### src/rtl/dla_pkg.sv
// Shared DLA types, widths and the int8 requantisation helper.
// Define DLA_RELU_EN to clamp requantised results to [0,127] instead of [-128,127].
`ifndef HWORD
`define HWORD 16
`endif
`ifndef BYTE
`define BYTE 8
`endif
`ifndef MAC_NUM
`define MAC_NUM 9
`endif

package dla_pkg;

  localparam int unsigned MAC_NUM  = `MAC_NUM;
  localparam int unsigned ACC_W    = 32;
  localparam int unsigned SHIFT_W  = 5;
  localparam int unsigned CH_CNT_W = 10;
  localparam int unsigned TREE_W   = `HWORD + 4;

  typedef logic signed [`HWORD-1:0] prod_t;
  typedef logic signed [TREE_W-1:0] tree_t;
  typedef logic signed [ACC_W-1:0]  acc_t;
  typedef logic signed [`BYTE-1:0]  q8_t;
  // One guard bit so the rounding offset can never wrap the accumulator value.
  typedef logic signed [ACC_W:0]    wide_t;

  localparam wide_t Q_MAX = wide_t'(127);
  localparam wide_t Q_MIN = wide_t'(-128);
  localparam wide_t Q_ZERO = wide_t'(0);

  function automatic q8_t requant_sat(input acc_t x, input logic [SHIFT_W-1:0] sh);
    wide_t rnd;
    wide_t r;
    wide_t y;
    q8_t   q;
    rnd = '0;
    if (sh != '0) rnd = wide_t'(1) << (sh - SHIFT_W'(1));
    r = wide_t'(x) + rnd;
    y = r >>> sh;
`ifdef DLA_RELU_EN
    if (y < Q_ZERO)     q = '0;
    else if (y > Q_MAX) q = q8_t'(8'sd127);
    else                q = y[`BYTE-1:0];
`else
    if (y < Q_MIN)      q = q8_t'(-8'sd128);
    else if (y > Q_MAX) q = q8_t'(8'sd127);
    else                q = y[`BYTE-1:0];
`endif
    return q;
  endfunction

endpackage

### src/rtl/adder_tree9.sv
// Combinational signed reduction of one MAC_NUM-product window.
module adder_tree9
  import dla_pkg::*;
(
  input  prod_t i_prod [MAC_NUM],
  output tree_t o_sum
);

  // Four guard bits cover nine int16 terms, so the sum cannot overflow.
  always_comb begin
    o_sum = '0;
    for (int unsigned i = 0; i < MAC_NUM; i++) begin
      o_sum = o_sum + tree_t'(i_prod[i]);
    end
  end

endmodule

### src/rtl/psum_accum.sv
// Partial-sum accumulator: window adder tree, channel accumulation, bias and
// int8 requantisation, with a valid/ready output. Clamp mode set by DLA_RELU_EN.
module psum_accum
  import dla_pkg::*;
(
  input  logic                clk,
  input  logic                rst,
  input  logic                in_valid,
  output logic                in_ready,
  input  prod_t               mul_result [MAC_NUM],
  input  logic                in_last,
  input  acc_t                bias,
  input  logic [SHIFT_W-1:0]  shift,
  output logic                out_valid,
  input  logic                out_ready,
  output q8_t                 out_data,
  output logic [CH_CNT_W-1:0] ch_cnt
);

  logic                w_adv;
  tree_t               w_tree_sum;
  acc_t                w_acc_next;
  logic [CH_CNT_W-1:0] w_cnt_inc;

  logic                r_a_valid;
  logic                r_a_last;
  tree_t               r_a_sum;
  acc_t                r_acc;
  logic                r_first;
  logic [CH_CNT_W-1:0] r_cnt;
  logic                r_out_valid;
  q8_t                 r_out_data;
  logic [CH_CNT_W-1:0] r_ch_cnt;

  adder_tree9 u_tree (
    .i_prod (mul_result),
    .o_sum  (w_tree_sum)
  );

  // Whole pipeline advances together; only a held output result stalls it.
  assign w_adv    = !r_out_valid || out_ready;
  assign in_ready = w_adv;

  assign w_acc_next = (r_first ? bias : r_acc) + acc_t'(w_a_sum_ext());
  assign w_cnt_inc  = (&r_cnt) ? r_cnt : r_cnt + CH_CNT_W'(1);

  function automatic acc_t w_a_sum_ext();
    return acc_t'(r_a_sum);
  endfunction

  // Stage A: registered tree output.
  always_ff @(posedge clk or posedge rst) begin
    if (rst) begin
      r_a_valid <= 1'b0;
      r_a_last  <= 1'b0;
      r_a_sum   <= '0;
    end else if (w_adv) begin
      r_a_valid <= in_valid;
      if (in_valid) begin
        r_a_sum  <= w_tree_sum;
        r_a_last <= in_last;
      end
    end
  end

  // Stage B: accumulate across channels; the last beat emits a result.
  always_ff @(posedge clk or posedge rst) begin
    if (rst) begin
      r_acc       <= '0;
      r_first     <= 1'b1;
      r_cnt       <= '0;
      r_out_valid <= 1'b0;
      r_out_data  <= '0;
      r_ch_cnt    <= '0;
    end else if (w_adv) begin
      r_out_valid <= r_a_valid && r_a_last;
      if (r_a_valid) begin
        if (!r_a_last) begin
          r_acc   <= w_acc_next;
          r_first <= 1'b0;
          r_cnt   <= w_cnt_inc;
        end else begin
          r_out_data <= requant_sat(w_acc_next, shift);
          r_ch_cnt   <= w_cnt_inc;
          r_acc      <= '0;
          r_first    <= 1'b1;
          r_cnt      <= '0;
        end
      end
    end
  end

  assign out_valid = r_out_valid;
  assign out_data  = r_out_data;
  assign ch_cnt    = r_ch_cnt;

endmodule

### config.mk
export PLATFORM = asap7
export DESIGN_NAME = psum_accum
export DESIGN_NICKNAME = d
export VERILOG_FILES = /design/src/rtl/dla_pkg.sv /design/src/rtl/adder_tree9.sv /design/src/rtl/psum_accum.sv
export SDC_FILE = /design/constraint.sdc
export NUM_CORES = 1
export LEC_CHECK = 0
export BUFFER_PORTS_ARGS = -buffer_cell BUFx2_ASAP7_75t_R
export CAP_MARGIN = 10
export CORE_ASPECT_RATIO = 1.75
export CORE_MARGIN = 1
export CORE_UTILIZATION = 45
export CORNER = TC
export DETAILED_ROUTE_END_ITERATION = 6
export PLACE_DENSITY = 0.64
export SYNTH_ARGS = -nofsm -noshare
export SYNTH_HDL_FRONTEND = slang
export SYNTH_HIERARCHICAL = 1
export SYNTH_MINIMUM_KEEP_SIZE = 0
export SYNTH_SLANG_ARGS = --single-unit
### constraint.sdc
# times in ps, capacitances in fF
create_clock -name clk -period 3150 [get_ports clk]
set_input_delay 945 -clock clk [delete_from_list [all_inputs] [get_ports clk]]
set_output_delay 945 -clock clk [all_outputs]
set_load 1 [all_outputs]
=== After elaboration in Yosys (flattened, before gate mapping) ===
Cells that the tools add are included.

* Add/sub/neg operators: 12
* $mul: 0
* Div/mod/pow operators: 0
* Order comparisons: 2
* Eq/ne operators: 0
* Shifts and indexed selects: 2
* Multiplexer cells: 11
* Bitwise gates (word level): 0
* Reductions and logical operators: 8

{| class="wikitable"
|+ Operators with widths
! cell !! count
|-
| 33-bit two-way mux || 4
|-
| 20-bit by 16-bit adder with 20-bit output || 6
|-
| 32-bit two-way mux || 2
|-
| 32-bit by 33-bit adder with 33-bit output || 1
|-
| 33-bit by 8-bit greater-than comparator with 1-bit output (second input constant) || 1
|-
| 33-bit by 8-bit < comparator with 1-bit output (second input constant) || 1
|-
| 1-bit by 5-bit << shifter with 33-bit output (first input constant) || 1
|-
| 33-bit by 5-bit >>> shifter with 33-bit output || 1
|-
| 32-bit by 20-bit adder with 32-bit output || 1
|-
| 10-bit two-way mux || 2
|-
| 17-bit by 16-bit adder with 18-bit output || 1
|-
| 16-bit by 16-bit adder with 17-bit output || 1
|-
| 8-bit two-way mux || 2
|-
| 10-bit by 1-bit adder with 10-bit output (second input constant) || 1
|-
| 10-bit AND reduction || 1
|-
| 5-bit nonzero test || 1
|-
| 5-bit by 1-bit subtractor with 5-bit output (second input constant) || 1
|-
| 2-bit AND reduction || 2
|-
| 3-bit AND reduction || 1
|-
| 1-bit logical AND || 1
|-
| 1-bit zero test || 1
|-
| 1-bit logical OR || 1
|-
| 1-bit two-way mux || 1
|}

* Register bits after elaboration: 84
* Latch bits: 0
* Bits in writable memories: 0
* Memory bits (read-only): 0
* Input bits: 186
* Output and inout bits: 20
* Word-level logic and storage cells: 44
* Memories: 0

=== Logic depth before layout (Yosys ltp) ===
Gate-level depths: netlist of the first run.

* Word-level depth: 11
* Mapped depth: 29
* Gate-level depth less buffers: 25

=== Cells and area by module ===
The synthesis of the first run kept the hierarchy.

{| class="wikitable"
|+ Modules (own cells, without submodules)
! module !! instances !! cells each !! area each (µm²) !! seq. area each (µm²)
|-
| psum_accum || 1 || 1935 || 227.667 || 31.843
|-
| adder_tree9 || 1 || 385 || 46.248 || 0.000
|}

=== Least setup slack after synthesis of the first run ===
Ideal clock, no wire load.

* Path kind: input-to-output
* Start: input out_ready
* End: output in_ready
* Data arrival time: 1019.8 ps
* Data required time: 2205.0 ps
* Setup slack: 1185.2 ps
* Cell stages on the path: 3
* Buffers on the path: 1
* Path through: NOR2x1 INVx1 BUFx2

* Longest elaborated chain between the ends: 1

{| class="wikitable"
|+ Ends and longest elaborated chain
! element !! RTL line !! text
|-
| start, declared || psum_accum.sv:15 || <nowiki>input logic out_ready,</nowiki>
|-
| 1-bit logical OR || psum_accum.sv:41 || <nowiki>assign w_adv = !r_out_valid || out_ready;</nowiki>
|-
| end, declared || psum_accum.sv:9 || <nowiki>output logic in_ready,</nowiki>
|}

No other way between the ends.

=== Worst setup path after layout of the first run ===
Ends and elaborated chain as after synthesis.

==> results of run 1 <==
[routing by layer]
metal | vias to the layer above | GRT usage, % | part of all wire [%]
M7 | - | 0.187 | 0.19
M6 | 4 | 0.0173 | 0.013
M5 | 4 | 5.14 | 5.7
M4 | 194 | 2.72 | 8.0
M3 | 1216 | 29.7 | 57
M2 | 12738 | 22.2 | 30
M1 | 8477 | - | -
[power breakdown]
part	switching [mW]	internal [mW]	total, mW
combinational	0.426	0.352	0.778
clock	0.0142	0.0124	0.0266
sequential	0.0110	0.0456	0.0566
[kinds of logic after synthesis]
family | Yosys count | share of synthesized area (%)
simple gates | 872 | 30.3
buf+inv | 347 | 6.82
other cells | 1 | 0.0160
xor+xnor | 124 | 7.29
flops | 84 | 11.6
fa+ha+maj | 133 | 9.38
compound gates | 759 | 34.6
[cells in the mapped netlist (all sizes together)]
library cell  instances  area [um2]
AND2                177        15.7
AND3                 93        8.16
AND4                 59        6.08
AND5                 16        2.04
AO21                194        17.0
AO211                17        3.97
AO22                 43        5.66
AO221                22        3.21
AO222                 5       0.875
AO31                 22        5.13
AO32                 20        2.33
AO33                  3       0.437
AOI21                47        5.48
AOI211               30        5.25
AOI22                20        2.92
AOI221               13        2.65
BUF                 105        8.08
DFFASRHQN            84        31.8
FA                  113        23.1
INV                 242        10.6
MAJ                  20        2.62
NAND2               170        14.9
NAND3                33        5.29
NOR2                 62        5.54
NOR3                 16        2.57
OA21                132        13.5
OA211                66        7.70
OA22                  8        1.17
OA221                 2       0.467
OA222                 2       0.350
OA31                 28        6.12
OA33                  2       0.292
OAI21                65        7.58
OAI22                18        2.62
OR2                  66        5.77
OR3                 107        9.39
OR4                  59        6.02
OR5                  14        1.63
TIEHI                 1      0.0437
XNOR2                97        15.6
XOR2                 27        4.36
[cell type report]
class | instances | area share, %
Clock buffer | 11 | 0.627
Tie cell | 84 | 1.24
Tap cell | 240 | 2.37
Timing Repair Buffer | 220 | 5.50
Multi-Input combinational cell | 1888 | 75.6
Sequential cell | 84 | 10.8
Clock inverter | 5 | 0.247
Inverter | 242 | 3.60
[worst max-delay path, delay by kind of cell]
family | cells | cell delay (ps)
and+or+nand+nor | 1 | 17
buffers and inverters | 4 | 99
[sequential cells by signal, summed over array words and instances, names as in the netlist]
register	cells
out_valid	1
out_data	8
ch_cnt	10
r_a_valid	1
r_first	1
r_acc	32
r_a_last	1
r_a_sum	20
r_cnt	10
[worst min-delay path by stage]
stage / start / end / slack, ps / depth (start not counted)
3_5_place_dp: r_acc[16] / r_acc[16] / 56 / 1
5_1_grt: r_acc[3] / r_acc[3] / 58 / 1
2_1_floorplan: r_acc[16] / r_acc[16] / 54 / 1
3_3_place_gp: r_acc[16] / r_acc[16] / 56 / 1
6_report: r_acc[16] / r_acc[16] / 56 / 1
4_1_cts: r_acc[16] / r_acc[16] / 56 / 1
[per-stage QoR]
stage	util (%)	hold slack (ps)	area (um2)	worst slack [ps]	std cells
3_3_place_gp	48.6	55.7	293	1139	2758
2_1_floorplan	-	53.8	278	1185	2403
3_5_place_dp	48.6	56.0	293	1139	2758
6_report	49.1	55.6	295	1138	2774
5_1_grt	49.1	57.8	295	1130	2774
4_1_cts	49.1	56.0	295	1139	2774
==> impl_summary.txt, run 1 <==
----------------------------------------------------
[Status]
  Run status ... completed

[Routing]
  Vias/cell ... 8.16
  Routed length on M2 ... 2210 um
  Routed wire per std cell ... 2.70 um
  Overall via count from detail_route ... 22633
  Antenna Violating Nets Remaining ... 0
  Router iterations before antenna repair ... 4
  Wire length on M4 ... 601 um
  Detailed-routed wire length on M3 ... 4240 um
  Count of routing violations after the opening detailed-route iteration ... 453
  Total DRC errors in the routed layout ... 0
  Total Wirelength ... 7500 um

[Critical path]
  CP Data Required Time ... 2205 ps
  Endpoint of the worst-slack reg-to-reg timing path ... out_data[1]
  R2R cell count ... 22
  R2r startpoint ... r_first
  CP Capture Type ... output pin
  R2R setup slack ... 2054 ps
  Type of the worst setup path ... in2out
  Crit path arrival time ... 1067 ps
  Slowest cell on crit path ... BUFx3
  Critical path cell sequence ... BUFx2, NOR2x1, INVx1, BUFx3, BUFx2
  Critical Path Max Stage Delay ... 38 ps
  Crit-path max FO ... 23
  Launching instance or port of the critical path ... out_ready
  CP endpoint ... in_ready
  Startpoint class of the critical path ... input pin
  Crit path top cell by count ... BUFx2

[Placement]
  Port Buf Inserts ... 205
  Hpwl dp ... 6400 um
  Final GP Congestion ... 0.601

[Final layout]
  Most common cell after layout, fill and taps aside ... INVx1
  Commonest non-fill, non-tap cells in the layout ... 240 x INVx1, 206 x BUFx2, 194 x AO21x1
  # diodes ... 0
  Number of filler cells placed in the layout ... 3260
  Number of nets in the layout ... 2828
  Share of cells above drive strength 1 ... 36.3%
  Area of combinational cells with multiple inputs ... 223 um2
  Synthesis-to-finish area growth ... 7.82%
  Flip-flop and latch area ... 31.8 um2

[Clocking]
  Hold-fix buffers, CTS ... 0
  Clk root buf ... BUFx8
  Clock latency at the later pin of the worst-skew pair ... 60 ps
  Deepest clock path buffer count ... 2
  Number of buffers inserted during clock tree synthesis ... 9
  H-tree levels ... 3
  Post_cts resized ... 0
  Clock Pin Slew Worst Setup and Hold Paths ... 20 ps
  Number of sinks driven by the clock tree ... 84
  CTS tree ... done
  Post-CTS setup buffers ... 0

[Timing]
  Worst clock skew ... 4.30 ps
  Number of hold violations in the final report ... 0
  Setup repair after global routing missed its margin ... no
  Share of the clock period used by the worst path ... 63.9%
  Total negative slack for setup checks ... 0 ps
  Final worst path period need ... 2012 ps
  Relative slew slack ... 28.4%
  Worst-margin pin slew ... 229 ps
  Final max-slew violation count ... 0
  Max Clk Rate ... 0.497 GHz
  Setup violation total in the final timing report ... 0

[Global route]
  All-Layer GR Usage ... 12.5%
  Largest net degree at the start of global routing ... 57
  Number of global-route vias before repair ... 21398
  GR Overflow Total ... 0
  Global-route wire length before repair ... 11300 um

[Yosys]
  Gate count of the mapped netlist ... 2320
  Synth Warn # ... 33
  Mean instance size in the synthesized netlist ... 0.118 um2
  Fraction of the yosys area taken by sequential cells ... 11.6%
  Count of cell types in the netlist ... 54
  Total of flip-flops plus latches after synthesis ... 84
  Synth Cell Area ... 274 um2

[Floorplan]
  Effective utilization at floorplan ... 45.5%
  Top Ports ... 206
  Die extent in y ... 34.6 um
  Die ar. ... 715 um2
  Die width ... 20.7 um
  Standard-cell rows ... 120
  Total core area ... 602 um2

[Power and ir drop]
  Pwr/cell area ... 2920 mW/mm2
  Max VDD drop ... 0.773 mV
  Leakage power of the design ... 208 nW
  Total design power ... 0.861 mW

[Flow run]
  Number of max-cap violations ... 0

[Min path]
  Worst Hold Class ... reg2reg

----------------------------------------------------
No activity file was read; power rests on OpenSTA's default activity.
==> inputs of run 2 (changes only) <==
==> constraint.sdc (replaced) <==
# times in ps, capacitances in fF
create_clock -name clk -period 2040 [get_ports clk]
set_input_delay 612 -clock clk [delete_from_list [all_inputs] [get_ports clk]]
set_output_delay 612 -clock clk [all_outputs]
set_load 1 [all_outputs]
==> run 2 against run 1 <==
Net effect:
- sequential power grew 53%
- via count grew 0.90%
- final area is essentially flat
- non-clock buffer count down 1
- worst setup slack worse by 620 ps
- power rose by 55%
- routed wire length increased by 1.4%
- sequential cell count unchanged
- largest power group unchanged
- highest routed layer is now M5
==> impl_summary.txt, run 2 (synthesized netlist as in run 1, its figures left out) <==
----------------------------------------------------
[Clocking]
  Hold-fix buffers, CTS ... 0
  Number of buffers inserted during clock tree synthesis ... 9
  Clock Pin Slew Worst Setup and Hold Paths ... 25 ps
  Post_cts resized ... 0
  Deepest clock path buffer count ... 2
  Post-CTS setup buffers ... 0
  CTS tree ... done
  Number of sinks driven by the clock tree ... 84
  Clock latency at the later pin of the worst-skew pair ... 62 ps
  H-tree levels ... 3
  Clk root buf ... BUFx8

[Global route]
  GR Overflow Total ... 0
  All-Layer GR Usage ... 12.6%
  Global-route wire length before repair ... 11500 um
  Number of global-route vias before repair ... 21611
  Largest net degree at the start of global routing ... 57

[Final layout]
  Number of filler cells placed in the layout ... 3225
  Register name with the most flops ... r_acc
  # diodes ... 0
  Non-filler instance count after layout ... 2773
  Number of nets in the layout ... 2827
  Most common cell after layout, fill and taps aside ... INVx1
  Number of flip-flops in the largest register ... 32
  Synthesis-to-finish area growth ... 7.73%
  Share of cells above drive strength 1 ... 36.2%
  Commonest non-fill, non-tap cells in the layout ... 240 x INVx1, 206 x BUFx2, 194 x AO21x1
  Top Registers ... r_acc (32), r_a_sum (20)

[Power and ir drop]
  Leakage power of the design ... 208 nW
  Max VDD drop ... 1.31 mV
  Pwr/cell area ... 4510 mW/mm2

[Timing]
  Total negative slack for setup checks ... 0 ps
  Hold WS ... 55.2 ps
  Setup violation total in the final timing report ... 0
  Relative slew slack ... 22.2%
  Share of the clock period used by the worst path ... 74.5%
  Setup repair after global routing missed its margin ... no
  Final worst path period need ... 1520 ps
  Number of hold violations in the final report ... 0
  Final max-slew violation count ... 0
  Worst-margin pin slew ... 249 ps
  Max Clk Rate ... 0.658 GHz
  Worst clock skew ... 5.48 ps

[Critical path]
  R2R cell count ... 26
  CP Data Required Time ... 2095 ps
  Type of the worst setup path ... in2reg
  Crit path arrival time ... 1575 ps
  Startpoint class of the critical path ... input pin
  CP Capture Type ... flop
  Crit-path max FO ... 34

[Routing]
  Router iterations before antenna repair ... 4
  Antenna Violating Nets Remaining ... 0
  Routed wire per std cell ... 2.74 um
  Routed length on M2 ... 2220 um
  Detailed-routed wire length on M3 ... 4350 um
  Top routing layer in use ... M5
  Count of routing violations after the opening detailed-route iteration ... 637
  Total Wirelength ... 7600 um
  Vias/cell ... 8.24
  Total DRC errors in the routed layout ... 0
  Wire length on M4 ... 622 um
  Overall via count from detail_route ... 22837

[Placement]
  Port Buf Inserts ... 205
  Number of placed cells counting well taps ... 2757
  Final GP Congestion ... 0.631
  Hpwl dp ... 6500 um

[Floorplan]
  Die ar. ... 715 um2
  Total core area ... 602 um2
  Top Ports ... 206
  Effective utilization at floorplan ... 45.5%
  Die width ... 20.7 um
  Die extent in y ... 34.6 um
  Standard-cell rows ... 120

[Min path]
  Worst Hold Class ... reg2reg
  Hold path cells ... 1

[Status]
  Run status ... completed

[Flow run]
  Number of max-cap violations ... 0

----------------------------------------------------
[run 2: routing by layer]
| metal | track usage [%] | vias up |
|---|---|---|
| M7 | 0 | - |
| M2 | 21.9 | 12775 |
| M4 | 3.06 | 208 |
| M1 | - | 8475 |
| M3 | 30.8 | 1379 |
| M5 | 4.83 | 0 |
| M6 | 0 | 0 |
[run 2: worst max-delay path: stages]
cell      delay [ps]
BUFx2             61
BUFx3             73
INVx1             26
BUFx3             44
NAND2x1           50
OR2x2             45
NOR2x1            17
OA31x2            29
OR4x1             51
AOI22x1           24
AO211x2           37
AOI211x1          47
OA211x2           50
OR3x1             38
XNOR2x2           35
OA21x2            23
AOI221x1          23
OR4x1             45
OA211x2           39
OR5x1             45
OR4x1             40
OA31x2            34
OA22x2            31
[run 2: final cells by class]
| cell class | instances | area [um2] | share of cell area [%] |
|---|---|---|---|
| clock buffers | 10 | 1.65 | 0.558 |
| clock inverters | 6 | 0.787 | 0.267 |
| flip-flops and latches | 84 | 31.8 | 10.8 |
| multi-input cells | 1888 | 223 | 75.7 |
| repair buffers | 219 | 16.2 | 5.48 |
| inverters | 242 | 10.6 | 3.61 |
| well taps | 240 | 7.00 | 2.37 |
| tie cells | 84 | 3.67 | 1.25 |
[run 2: path summary, 6_finish.rpt]
path | to | startpoint | slack, ps
hold reg to reg | ch_cnt[1] | ch_cnt[1] | 55
max in group asynchronous | r_acc[5] | rst | 1335
setup / recovery | out_data[2] | shift[0] | 520
setup reg to reg | out_data[2] | r_first | 910
min in group asynchronous | ch_cnt[0] | rst | 565
hold / removal | ch_cnt[1] | ch_cnt[1] | 55
[run 2: report_power, final]
part	internal (mW)	switching [mW]
registers	0.0703	0.0161
logic	0.543	0.662
clock network	0.0172	0.0217
[run 2: metrics by stage]
stage	power, mW	util, %	worst slack (ps)	cell area [um2]
floorplan	1.13	-	606	278
global placement	1.28	48.6	487	293
detailed placement	1.29	48.6	482	293
CTS	1.33	49.0	548	295
global route	1.38	49.0	501	295
finish	1.33	49.0	520	295
